## src/rtl/fifo_uart_tx.sv

```systemverilog
// fifo_uart_tx: pulls one byte at a time from an upstream FIFO and sends it as an
// 8N1 UART frame (start, 8 data bits LSB first, stop), idle-high line.
// Optional build macro FIFO_UART_TX_PARITY_EN adds an even-parity bit between the
// last data bit and the stop bit.
module fifo_uart_tx #(
    parameter int unsigned CLKS_PER_BIT = 217
) (
    input  logic       i_clk,
    input  logic       i_rst_l,
    input  logic       i_enable,
    input  logic       i_fifo_empty,
    output logic       o_fifo_rd_en,
    input  logic       i_fifo_rd_dv,
    input  logic [7:0] i_fifo_rd_data,
    output logic       o_tx_serial,
    output logic       o_tx_active,
    output logic       o_tx_done
);

    localparam int unsigned CNT_W = $clog2(CLKS_PER_BIT);
    localparam logic [CNT_W-1:0] CNT_LAST = CNT_W'(CLKS_PER_BIT - 1);

`ifdef FIFO_UART_TX_PARITY_EN
    typedef enum logic [2:0] {
        IDLE    = 3'd0,
        WAIT_DV = 3'd1,
        START   = 3'd2,
        DATA    = 3'd3,
        PARITY  = 3'd4,
        STOP    = 3'd5
    } state_t;
`else
    typedef enum logic [2:0] {
        IDLE    = 3'd0,
        WAIT_DV = 3'd1,
        START   = 3'd2,
        DATA    = 3'd3,
        STOP    = 3'd5
    } state_t;
`endif

    state_t           state_q, state_d;
    logic [CNT_W-1:0] cnt_q, cnt_d;
    logic [2:0]       idx_q, idx_d;
    logic [7:0]       shift_q, shift_d;
    logic             serial_d;
    logic             active_d;
    logic             done_d;
    logic             bit_end;

    // Last cycle of the current bit period.
    assign bit_end = (cnt_q == CNT_LAST);

    // Read request is a decode of IDLE; held off while reset is asserted.
    assign o_fifo_rd_en = i_rst_l && (state_q == IDLE) && i_enable && !i_fifo_empty;

    // State, counters, byte buffer and registered line outputs.
    always_ff @(posedge i_clk) begin
        if (!i_rst_l) begin
            state_q     <= IDLE;
            cnt_q       <= '0;
            idx_q       <= '0;
            shift_q     <= '0;
            o_tx_serial <= 1'b1;
            o_tx_active <= 1'b0;
            o_tx_done   <= 1'b0;
        end else begin
            state_q     <= state_d;
            cnt_q       <= cnt_d;
            idx_q       <= idx_d;
            shift_q     <= shift_d;
            o_tx_serial <= serial_d;
            o_tx_active <= active_d;
            o_tx_done   <= done_d;
        end
    end

    // Next-state logic; outputs are decoded from the next state so they line up
    // with the state register.
    always_comb begin
        state_d = state_q;
        cnt_d   = cnt_q;
        idx_d   = idx_q;
        shift_d = shift_q;

        case (state_q)
            IDLE: begin
                if (i_enable && !i_fifo_empty) begin
                    state_d = WAIT_DV;
                end
            end
            WAIT_DV: begin
                if (i_fifo_rd_dv) begin
                    shift_d = i_fifo_rd_data;
                    cnt_d   = '0;
                    idx_d   = '0;
                    state_d = START;
                end
            end
            START: begin
                if (bit_end) begin
                    cnt_d   = '0;
                    idx_d   = '0;
                    state_d = DATA;
                end else begin
                    cnt_d = cnt_q + CNT_W'(1);
                end
            end
            DATA: begin
                if (bit_end) begin
                    cnt_d = '0;
                    if (idx_q == 3'd7) begin
`ifdef FIFO_UART_TX_PARITY_EN
                        state_d = PARITY;
`else
                        state_d = STOP;
`endif
                    end else begin
                        idx_d = idx_q + 3'd1;
                    end
                end else begin
                    cnt_d = cnt_q + CNT_W'(1);
                end
            end
`ifdef FIFO_UART_TX_PARITY_EN
            PARITY: begin
                if (bit_end) begin
                    cnt_d   = '0;
                    state_d = STOP;
                end else begin
                    cnt_d = cnt_q + CNT_W'(1);
                end
            end
`endif
            STOP: begin
                if (bit_end) begin
                    cnt_d   = '0;
                    state_d = IDLE;
                end else begin
                    cnt_d = cnt_q + CNT_W'(1);
                end
            end
            default: begin
                cnt_d   = '0;
                idx_d   = '0;
                state_d = IDLE;
            end
        endcase

        case (state_d)
            START:   serial_d = 1'b0;
            DATA:    serial_d = shift_d[idx_d];
`ifdef FIFO_UART_TX_PARITY_EN
            PARITY:  serial_d = ^shift_d;
`endif
            default: serial_d = 1'b1;
        endcase

        active_d = (state_d != IDLE) && (state_d != WAIT_DV);
        done_d   = (state_d == STOP) && (cnt_d == CNT_LAST);
    end

endmodule

```

## config.mk

```make
export PLATFORM = ihp-sg13g2
export DESIGN_NAME = fifo_uart_tx
export DESIGN_NICKNAME = d
export VERILOG_FILES = /design/src/rtl/fifo_uart_tx.sv
export SDC_FILE = /design/constraint.sdc
export NUM_CORES = 1
export LEC_CHECK = 0
export ABC_AREA = 1
export BUFFER_PORTS_ARGS = -buffer_cell sg13g2_buf_4
export CAP_MARGIN = 20
export CORE_MARGIN = 20
export CORE_UTILIZATION = 52
export CTS_BUF_LIST = sg13g2_buf_4 sg13g2_buf_8
export CTS_CLUSTER_DIAMETER = 60
export DETAILED_ROUTE_END_ITERATION = 6
export GPL_TIMING_DRIVEN = 0
export HOLD_SLACK_MARGIN = 0.15
export PLACE_DENSITY_LB_ADDON = 0.08
export SETUP_SLACK_MARGIN = 0.3
export SYNTH_ARGS = -nofsm -noshare
export SYNTH_HDL_FRONTEND = slang
export SYNTH_SLANG_ARGS = --single-unit
```

## constraint.sdc

```tcl
create_clock -name i_clk -period 3.89 [get_ports i_clk]
set_clock_uncertainty 0.2 [all_clocks]
set_input_delay 0.1945 -clock i_clk [delete_from_list [all_inputs] [get_ports i_clk]]
set_output_delay 0.1945 -clock i_clk [all_outputs]
set_load 0.05 [all_outputs]
```

* Yosys cells after proc, flatten, opt, wreduce, memory -nomap -nowiden *
Index checks and enable logic that the tools add are counted.

storage, ports and cells
  bits in registers = 25
  output and inout port bits = 4
  logic and storage cells = 52

cells by class
  $add $sub $neg = 2
  $lt $le $gt $ge = 1
  equality and inequality tests = 11
  muxes and demuxes = 20
  reductions and logical operators = 11

operator list
  cell                 count
  $mux 8               4
  $mux 3               10
  $pmux 8 s3           1
  $eq 8x8->1 const B   2
  $pmux 3 s5           1
  $eq 3x2->1 const B   4
  $pmux 3 s4           1
  $eq 3x3->1 const B   3
  $add 8x1->8 const B  1
  $logic_and 1x1->1    6
  $lt 3x4->1 const B   1
  $add 3x1->3 const B  1
  $bmux 1 s3           1
  $eq 3x1->1 const B   1
  $logic_not 3->1      1
  $ne 3x1->1 const B   1
  $reduce_bool 3->1    1
  $reduce_or 3->1      1
  $pmux 1 s2           1
  $reduce_or 2->1      1
  $logic_not 1->1      1
  $mux 1               1

* Depth between registers and ports, before layout *
Gate-level depths: netlist of run 1.

  depth in word-level cells = 7
  gate-level depth with buffers = 13

* Least setup slack after synthesis of run 1 *
OpenSTA, ideal clock, no wires.

  path type = register to register
  from = register cnt_q[4]
  to = register o_tx_serial
  library setup time = 120 ps
  arrival = 1022 ps
  slack = 2548 ps
  stages on the path, launching flop included = 12
  buffers on the path = 0
  clock period less this slack = 1342 ps
  cell sequence = dfrbpq_1 -> nand2_2 -> nor2_2 -> nand2_2 -> o21ai_1 -> nand2_2 -> nand2b_2 -> nand2_2 -> a21oi_1 -> nand2_1 -> nand3_1 -> nand2_1

between the ends
  word-level cells in the longest chain between the ends = 6

ends and longest elaborated chain
  item                              line      source
  start: declaration                43        logic [CNT_W-1:0] cnt_q, cnt_d;
  start signal: assignment          69        cnt_q <= cnt_d;
  $eq 8x8->1 (*)                    52        assign bit_end = (cnt_q == CNT_LAST);
  $mux 3, on equally long branches  101, 110
  $pmux 3 s4                        86        case (state_q)
  $bmux 1 s3                        152       DATA: serial_d = shift_d[idx_d];
  $mux 1 (not written as such)      152
  $pmux 1 s2 (*)                    150       case (state_d)
  end signal: assignment            72        o_tx_serial <= serial_d;
  end: declaration                  15        output logic o_tx_serial,

Every way passes the cells marked *; elsewhere a longest branch is shown, timed or not. The select of a mux whose other input is x is not followed.
A chain may end at the register's enable or synchronous reset.

* Worst setup path in the final report of run 1 *
  from = register state_q[2]
  to = register o_tx_serial

between the ends
  word-level cells in the longest chain between the ends = 6

ends and longest elaborated chain
  item                                                  line  source
  start: declaration                                    42    state_t state_q, state_d;
  start signal: assignment                              68    state_q <= state_d;
  $eq 3x3->1 / $logic_not 3->1 (equally long branches)  86
  $reduce_or 2->1 (no line)                             -
  $pmux 3 s4                                            86
  $bmux 1 s3                                            152
  $mux 1 (not written as such)                          152
  $pmux 1 s2 (*)                                        150

Marks and branches as above.

==> results of run 1 <==
## routing by layer
metal   vias to the layer above  global-route usage  part of all wire
Metal5                        -                   0                 0
Metal4                        0                   0             0.024
Metal3                       28              0.0861              0.45
Metal2                      604               0.141              0.53
Metal1                      737                   -                 -
## synthesized netlist by cell type, types with 5 or more instances
cell / instances / share of area
inv_1: 22 / 0.045
dfrbpq_1: 25 / 0.46
and2_1: 5 / 0.017
nor3_1: 5 / 0.017
nand3_1: 17 / 0.058
nand2_1: 27 / 0.074
a21oi_1: 6 / 0.020
o21ai_1: 15 / 0.051
nor2_1: 31 / 0.085
nand2b_1: 8 / 0.027
nand2_2: 8 / 0.033
## cell type report
cell class / count / area [um^2]
repair buffers: 29 / 417
flip-flops and latches: 25 / 1220
multi-input cells: 141 / 1240
clock buffers: 5 / 72.6
tie cells: 25 / 181
clock inverters: 3 / 16.3
fillers: 256 / 1500
plain buffers: 3 / 30.8
inverters: 26 / 160
## registers in the layout (all words and copies together), names as in the netlist
signal	cells
o_tx_done	1
cnt_q	8
shift_q	8
o_tx_serial	1
state_q	3
idx_q	3
o_tx_active	1
## power breakdown
part	switching [mW]	internal [mW]	total, mW
sequential	0.00189	0.352	0.354
combinational	0.0229	0.0208	0.0437
clock	0.0572	0.0499	0.107
## through the flow
| step | utilization | setup slack [ns] | cell area (um^2) | total power, mW |
|---|---|---|---|---|
| 6_report | 0.691 | 2.23 | 3340 | 0.505 |
| 5_1_grt | 0.691 | 2.08 | 3340 | 0.522 |
| 4_1_cts | 0.691 | 2.23 | 3340 | 0.509 |
| 3_5_place_dp | 0.639 | 2.26 | 3090 | 0.396 |
| 3_3_place_gp | 0.634 | 2.30 | 3060 | 0.395 |
| 2_1_floorplan | - | 2.55 | 2830 | 0.381 |
## worst paths after layout
path	startpoint	endpoint	slack, ns	cells past startpoint
worst max-delay path	state_q[2]$_SDFF_PN0_	o_tx_serial$_SDFF_PN1_	2.23	12
worst min-delay path	i_fifo_rd_dv	state_q[0]$_SDFF_PN0_	0.17	4
worst max register to register	state_q[2]$_SDFF_PN0_	o_tx_serial$_SDFF_PN1_	2.23	12
worst min register to register	shift_q[2]$_SDFF_PN0_	shift_q[2]$_SDFF_PN0_	0.17	3
## cells by family (layout without fill, tap and decap cells)
logic type / Yosys count / after routing / synth area share
buffers and inverters: 29 / 66 / 0.0717
xor gates and xnor gates: 3 / 3 / 0.0164
AOI/OAI and AO/OA: 25 / 25 / 0.0880
other: 1 / 25 / 0.00273
and+or+nand+nor: 113 / 113 / 0.360
DFF: 25 / 25 / 0.461
## worst register-to-register path, stage delays in order, from the launching register on
cell and delay, ns:
dfrbpq_1 0.20, nor2_2 0.09, nand3_1 0.12, buf_4 0.12
buf_2 0.09, buf_1 0.15, o21ai_1 0.17, nand3_1 0.13
nand2_2 0.05, a21oi_1 0.06, nand2_1 0.04, nand3_1 0.08
nand2_1 0.04
## what timing repair did
item | CTS | global route
setup buffers | 0 | 0
endpoints found under the hold margin | 15 | 0
hold buffers | 10 | 0
## cell usage in the layout (no fill, tap or decap)
cell type,instances
nand4_1,1
nor2_2,4
nor4_1,1
inv_4,3
nand2b_1,8
nor2_1,31
inv_2,1
buf_2,1
nor2b_1,3
o21ai_1,15
xnor2_1,3
inv_1,25
dfrbpq_1,25
a22oi_1,4
nand3_1,17
nor3_1,5
nand2_2,8
dlygate4sd3_1,10
nand2b_2,2
tiehi,25
nand2_1,27
and2_1,5
a21oi_1,6
or2_2,1
buf_4,22
buf_1,4
==> impl_results.md, run 1 <==
* Post-synthesis area per instance at 13.6 um^2
* Outcome: complete, no violations
* Pwr Density at 151 mW/mm^2
* Cell mode on critical path: nand3_1
* Syn Std Cell Area at 0.00266 mm^2
* Diode count at 0
* Crit path DAT at 1.54 ns
* Mapped Cells at 196
* Post-DRT Antenna Nets at 0
* Routed length on Metal2 at 2.39 mm
* Total GRT Usage at 0.0550
* Rel. slew slack at 0.877
* Final count of negative-setup-slack endpoints at 0
* Setup Crit Path Kind: reg2reg
* Number of global-route vias before repair at 1416
* Hold Path Class: in2reg
* Max-fanout violation count at 0
* Unique masters post-synth at 25
* Worst-margin pin slew at 0.308 ns
* Final slew viol count at 0
* Clk buf depth at 2
* F_max at 602 MHz
* Final wirelength at 4.55 mm
* Area growth syn-to-layout at 25.6%
* Cts bufs inserted at 5
* Sequential fraction of the synthesis area at 0.461
* Final Wtd Congestion at 0.502
* Post_cts resized at 0
* Cell total after placement at 239
* Max Cap Viol at 0
* Largest net degree at the start of global routing at 9
* Top_reg_cell synth: dfrbpq_1
* Root Buffer: buf_4
* Global-route wire length before repair at 7.81 mm
* Clk pin slew, worst setup/hold paths at 0.04 ns
* Post-DP HPWL at 3.58 mm
* Metal3 WL post-DR at 2.04 mm
* Worst stage delay on the critical path at 0.20 ns
* RSZ-0062 raised after global routing: false
* CTS sink count at 25
* TritonRoute pass-1 iters at 4
* Skew-Pair Late Insertion Delay at 0.20 ns
* Hold Worst Slack at 0.171 ns
* Fin crit period at 1.66 ns
* Number of input and output port buffers inserted at 16
* Worst Path Required at 3.77 ns
* Die Span X at 111 um
* Slowest stage cell, crit path: dfrbpq_1
* Final nets at 269
* Leak at 108 nW
* Synthesized flop and latch total at 25
* Metal4 wire len at 110 um
* Top delay family on crit path: simple AND/OR/NAND/NOR gates
* GRT overflow at 0
* DRC at 0
* Ys Warns at 1
* Initial Util at 0.550
* Peak VDD IR at 3.22 mV
* Crit-path cells: nor2_2, nand3_1, buf_4, buf_2, buf_1, o21ai_1, nand3_1, nand2_2, a21oi_1, nand2_1, nand3_1, nand2_1
* Setup crit end kind: flip-flop
* Vias per Instance at 5.33
* Core area at 0.00483 mm^2
* Final Non-Filler Cells at 257
* Routed vias at 1369
* Well Taps at 0
* H-tree depth at 2
* I/O Pins at 17
* Fin. Hold Viols at 0
* Crit Path Max Fanout at 8
* TritonCTS clock tree: done
* Die height at 111 um
* Initial antenna violation count at 0
* Initial DRC count at 44
* Row count at 18
* Die area at 0.0124 mm^2
* Tcrit/Tclk final at 0.427
* Wire per inst at 17.7 um
* Worst path bufs/invs at 3
* Layout cell share with drive strength beyond 1 at 0.163
* Fin Setup TNS at 0 ns
* Crit path launch type: flip-flop
Note: power is estimated with default switching activity, not from simulation.
==> run 2: changes to the inputs <==
==> constraint.sdc (replaced) <==
create_clock -name i_clk -period 1.6 [get_ports i_clk]
set_clock_uncertainty 0.2 [all_clocks]
set_input_delay 0.08 -clock i_clk [delete_from_list [all_inputs] [get_ports i_clk]]
set_output_delay 0.08 -clock i_clk [all_outputs]
set_load 0.05 [all_outputs]
==> run 2 against run 1 <==
Routed wire length grew 25%; hold slack lost 0.016 ns; count of clock-buffer cells in the layout is the same; setup slack lost 2.1 ns; highest routed layer is now Metal5; non-clock buffer count grew 36.
==> impl_results.md, run 2 (synthesis results as in run 1) <==
* Initial antenna violation count at 0 (unchanged)
* DRC at 0 (unchanged)
* Outcome: complete, no violations
* Worst Path Required at 1.48 ns (-2.29 ns)
* Hold Crit Start: i_enable
* Largest regs: cnt_q (8), shift_q (8)
* Pwr Density at 328 mW/mm^2 (+120%)
* TritonCTS clock tree: done
* Slowest stage cell, crit path: dfrbpq_2
* Clk pin slew, worst setup/hold paths at 0.04 ns (about the same)
* I/O Pins at 17 (unchanged)
* Vias per Instance at 5.31 (-0.37%)
* Commonest non-fill, non-tap cells in the layout: buf_1 (28), nor2_1 (28), tiehi (25)
* Final wirelength at 5.70 mm (+25%)
* Cell mode on critical path: nand2_1
* Skew-Pair Late Insertion Delay at 0.19 ns (about the same)
* Die area at 0.0124 mm^2 (unchanged)
* Setup crit end kind: flip-flop
* Global-route wire length before repair at 8.74 mm (+12%)
* Rel. slew slack at 0.913 (+0.0360)
* CP startpoint: state_q[0]$_SDFF_PN0_
* Final Wtd Congestion at 0.498 (-0.76%)
* Hold Path Class: in2reg
* Max Cap Viol at 0 (unchanged)
* Number of global-route vias before repair at 1522 (+7.5%)
* R2R depth at 13 (+1)
* RR Startpoint: state_q[0]$_SDFF_PN0_
* Crit path DAT at 1.38 ns (-0.16 ns)
* Hold path cells at 5 (+1)
* Place WS at -0.0355 ns (-2.30 ns)
* Routed vias at 1555 (+14%)
* Reg-to-reg endpoint: o_tx_serial$_SDFF_PN1_
* Worst-margin pin slew at 0.218 ns (-0.0903 ns)
* Slack of the critical path at 0.0989 ns (-2.13 ns)
* Die Span X at 111 um (unchanged)
* Max-fanout violation count at 0 (unchanged)
* Wire per inst at 19.5 um (+10%)
* Well Taps at 0 (unchanged)
* Peak VDD IR at 4.54 mV (+41%)
* Core area at 0.00483 mm^2 (unchanged)
* Fin. Hold Viols at 0 (unchanged)
* Die height at 111 um (unchanged)
* Final slew viol count at 0 (unchanged)
* Total GRT Usage at 0.0631 (+0.00804)
* Crit path launch type: flip-flop
* Row count at 18 (unchanged)
* Layout cell share with drive strength beyond 1 at 0.287 (+0.123)
* Crit-path cells: buf_1, nand2_1, inv_1, nand2_1, nand3_1, nand2_1, nand2_2, nand2_2, nand2_1, nand3_1, nand3_1, nand3_1, nand2_1
* GRT overflow at 0 (unchanged)
* Final nets at 305 (+13%)
* Number of input and output port buffers inserted at 16 (unchanged)
* Leak at 92.7 nW (-15%)
* Initial DRC count at 119 (+170%)
* RSZ-0062 raised after global routing: true
* Diode count at 0 (unchanged)
* Finished Cell Area at 0.00383 mm^2 (+15%)
* Cts bufs inserted at 5 (unchanged)
* Area growth syn-to-layout at 44.0%
* Largest net degree at the start of global routing at 9 (unchanged)
* Root Buffer: buf_4
* F_max at 666 MHz (+11%)
* Tcrit/Tclk final at 0.938 (+0.511)
* Clk buf depth at 2 (unchanged)
* TritonRoute pass-1 iters at 4 (unchanged)
* Worst stage delay on the critical path at 0.21 ns (about the same)
* H-tree depth at 2 (unchanged)
* Crit Path Max Fanout at 5 (-3)
* Hold worst-path end: state_q[0]$_SDFF_PN0_
* Fin Setup TNS at 0 ns (unchanged)
* Fin crit period at 1.50 ns (-0.159 ns)
* Area after DPL at 0.00311 mm^2 (+0.76%)
* Initial Util at 0.550 (unchanged)
* CTS sink count at 25 (unchanged)
* Reg-to-reg slack, setup at 0.1 ns (-2.13 ns)
* Final count of negative-setup-slack endpoints at 0 (unchanged)
* Post-DP HPWL at 3.69 mm (+3.0%)
* Setup Crit Path Kind: reg2reg
* Post-DRT Antenna Nets at 0 (unchanged)
* Hold Worst Slack at 0.155 ns (-0.0161 ns)
run 2: cell types whose count changed in the layout (fill, tap and decap cells not counted), moves of 5 or more:
cell | before | now
dfrbpq_2 | 0 | 10
dfrbpq_1 | 25 | 15
buf_2 | 1 | 6
nand2_1 | 27 | 19
nand2_2 | 8 | 16
buf_1 | 4 | 28
run 2: layer usage:
layer	global-route usage	part of all wire	vias up	routed length, um
Metal1	-	-	814	-
Metal2	0.170	0.51	654	2880
Metal3	0.0873	0.39	85	2220
Metal4	0.00665	0.11	2	600
Metal5	0	0.00035	-	2
run 2: worst max path at each step:
| stage | endpoint | slack [ns] |
|---|---|---|
| after floorplan | o_tx_serial$_SDFF_PN1_ | 0.28 |
| after global placement | o_tx_done$_SDFF_PN0_ | 0.01 |
| after detailed placement | o_tx_serial$_SDFF_PN1_ | -0.04 |
| after CTS | o_tx_serial$_SDFF_PN1_ | 0.17 |
| after global routing | o_tx_serial$_SDFF_PN1_ | 0.007 |
| final | o_tx_serial$_SDFF_PN1_ | 0.1 |
run 2: area by class of cell:
| cell class | instances | area (um^2) |
|---|---|---|
| Buffer | 3 | 45.4 |
| Multi-Input combinational cell | 141 | 1320 |
| Fill cell | 197 | 1010 |
| Inverter | 26 | 171 |
| Tie cell | 25 | 181 |
| Clock buffer | 5 | 72.6 |
| Timing Repair Buffer | 65 | 777 |
| Sequential cell | 25 | 1240 |
| Clock inverter | 3 | 16.3 |
run 2: repair_timing:
item	CTS	global route
gates resized for setup	24	12
endpoints found under the hold margin	21	2
pin swaps	19	12
setup endpoints to repair	13	20
hold buffers	10	2
setup buffers	21	13
run 2: report_power, final:
part           switching (mW)  internal [mW]  total [mW]
clock network           0.136          0.121       0.257
logic                  0.0661         0.0674       0.133
registers             0.00432          0.859       0.864
run 2: critical path: cells and delay by family, from the launching register on:
kind                   cells  cell delay (ns)
buffers and inverters      2             0.15
DFF                        1             0.21
and+or+nand+nor           11             0.82
run 2: per-stage QoR:
stage	cells	power, mW	util
floorplan	220	0.928	-
global placement	236	0.960	0.639
detailed placement	239	0.965	0.643
CTS	278	1.25	0.755
global route	293	1.29	0.792
finish	293	1.25	0.792
==> run 3: changes to the inputs <==
--- a/config.mk
+++ b/config.mk
@@ -8,6 +8,7 @@
 export ABC_AREA = 1
 export BUFFER_PORTS_ARGS = -buffer_cell sg13g2_buf_4
 export CAP_MARGIN = 20
+export CORE_ASPECT_RATIO = 1.1
 export CORE_MARGIN = 20
 export CORE_UTILIZATION = 52
 export CTS_BUF_LIST = sg13g2_buf_4 sg13g2_buf_8
==> run 3 against run 2 <==
Via count up 4.8%; final area is 5.2% higher; clock power up 2%; die area about the same; sequential share of layout area fell by 1.6 points; sequential power is essentially flat; cell count up 6.5%; first-iteration DRC count shrank 25%.
==> impl_results.md, run 3 (synthesis results as in run 1) <==
* Outcome: complete, no violations
* Die area at 0.0124 mm^2 (about the same)
* Root Buffer: buf_4
* Global-route wire length before repair at 9.12 mm (+4.4%)
* Final count of negative-setup-slack endpoints at 0 (unchanged)
* Slack of the critical path at 0.134 ns (+0.0355 ns)
* Initial antenna violation count at 0 (unchanged)
* Total GRT Usage at 0.0663 (+0.00326)
* Final Non-Filler Cells at 312 (+6.5%)
* Leak at 86.7 nW (-6.4%)
* Largest regs: cnt_q (8), shift_q (8)
* RSZ-0062 raised after global routing: true
* TritonCTS clock tree: done
* Crit Path Max Fanout at 5 (unchanged)
* GRT overflow at 0 (unchanged)
* Well Taps at 0 (unchanged)
* Hold Path Class: reg2reg
* Final total power at 1.27 mW (+1.5%)
* Worst-margin pin slew at 0.194 ns (-0.0237 ns)
* Wire per inst at 18.7 um (-3.8%)
* Number of global-route vias before repair at 1575 (+3.5%)
* Reg-to-reg slack, setup at 0.13 ns (+0.04 ns)
* Finished Cell Area at 0.00402 mm^2 (+5.2%)
* Peak VDD IR at 5.58 mV (+23%)
* Core area at 0.00486 mm^2 (+0.56%)
* Commonest non-fill, non-tap cells in the layout: buf_1 (43), tiehi (25), nor2_1 (24)
* Largest net degree at the start of global routing at 9 (unchanged)
* Final slew viol count at 0 (unchanged)
* Final wirelength at 5.84 mm (+2.4%)
* Fin crit period at 1.47 ns (-0.0355 ns)
* Cts bufs inserted at 5 (unchanged)
* Vias per Instance at 5.22 (-1.6%)
* Skew-Pair Late Insertion Delay at 0.20 ns (about the same)
* Max-fanout violation count at 0 (unchanged)
* CTS sink count at 25 (unchanged)
* Clk buf depth at 2 (unchanged)
* H-tree depth at 2 (unchanged)
* CP startpoint: cnt_q[0]$_SDFF_PN0_
* Area growth syn-to-layout at 51.4%
* Post-DRT Antenna Nets at 0 (unchanged)
* Final nets at 324 (+6.2%)
* Initial DRC count at 89 (-25%)
* F_max at 682 MHz (+2.4%)
* Clk pin slew, worst setup/hold paths at 0.05 ns (about the same)
* Max Cap Viol at 0 (unchanged)
* Crit path DAT at 1.35 ns (-0.03 ns)
* Fin Setup TNS at 0 ns (unchanged)
* Row count at 19 (+1)
* Pwr Density at 316 mW/mm^2 (-3.5%)
* Diode count at 0 (unchanged)
* Area after DPL at 0.00311 mm^2 (unchanged)
* Setup crit end kind: flip-flop
* Commonest non-fill, non-tap cell in the layout: buf_1
* FILL cells at 177 (-10%)
* Rel. slew slack at 0.922 (+0.00944)
* Tcrit/Tclk final at 0.916 (-0.0222)
* Setup Crit Path Kind: reg2reg
* RR Startpoint: cnt_q[0]$_SDFF_PN0_
* Cell total after placement at 239 (unchanged)
* Fin. Hold Viols at 0 (unchanged)
* DRC at 0 (unchanged)
* Number of input and output port buffers inserted at 16 (unchanged)
* Post-DP HPWL at 3.67 mm (-0.65%)
* Hold Crit Start: shift_q[4]$_SDFF_PN0_
* Initial Util at 0.547 (-0.00308)
* TritonRoute pass-1 iters at 4 (unchanged)
* Die Span X at 108 um (-3.0%)
* Worst Path Required at 1.48 ns (about the same)
* Layout cell share with drive strength beyond 1 at 0.311 (+0.0242)
* Crit path launch type: flip-flop
* Routed vias at 1629 (+4.8%)
* Final Wtd Congestion at 0.515 (+3.4%)
* I/O Pins at 17 (unchanged)
* Die height at 115 um (+3.1%)
* Place WS at -0.0485 ns (-0.0129 ns)
run 3: repair_timing:
action / CTS / global route
pin swaps: 19 / 21
endpoints found under the hold margin: 20 / 0
setup buffers: 34 / 18
hold buffers: 13 / 0
gates resized for setup: 30 / 19
endpoints found under the setup margin: 13 / 20
run 3: cell type report:
class	count	area, um^2	share of cell area
inverter	26	176	0.0437
clock buffer	5	72.6	0.0180
tie	25	181	0.0451
sequential	25	1240	0.309
timing repair buffer	84	938	0.233
multi-input combinational	141	1350	0.336
clock inverter	3	16.3	0.00406
buffer	3	45.4	0.0113
run 3: stage by stage:
stage	hold slack, ns	utilization
after floorplan	-0.0287	-
after global placement	0.0627	0.635
after detailed placement	0.0669	0.640
after CTS	0.169	0.783
after global routing	0.196	0.828
final	0.167	0.828
run 3: path summary, 6_finish.rpt:
check / to / cells past startpoint
setup / recovery: o_tx_serial$_SDFF_PN1_ / 13
hold reg to reg: shift_q[4]$_SDFF_PN0_ / 3
hold / removal: shift_q[4]$_SDFF_PN0_ / 3
setup reg to reg: o_tx_serial$_SDFF_PN1_ / 13
run 3: power by group:
part / internal, mW / switching (mW)
registers: 0.859 / 0.00414
logic: 0.0767 / 0.0722
clock network: 0.121 / 0.139
total: 1.06 / 0.216
run 3: worst max-delay path: stages (launching register included):
cell and delay [ns]:
dfrbpq_2 0.22, inv_4 0.04, nand2_2 0.05, nor2_2 0.09
nand2_2 0.10, o21ai_1 0.11, buf_2 0.12, nand2_2 0.10
nand2b_2 0.05, nand2_2 0.05, nand2_2 0.03, nand3_1 0.10
nand3_1 0.06, nand2_1 0.04
run 3: per-layer routing:
metal / routed length [um] / track usage
Metal5: 0 / 0
Metal4: 289 / 0.000413
Metal2: 3210 / 0.189
Metal3: 2340 / 0.0924
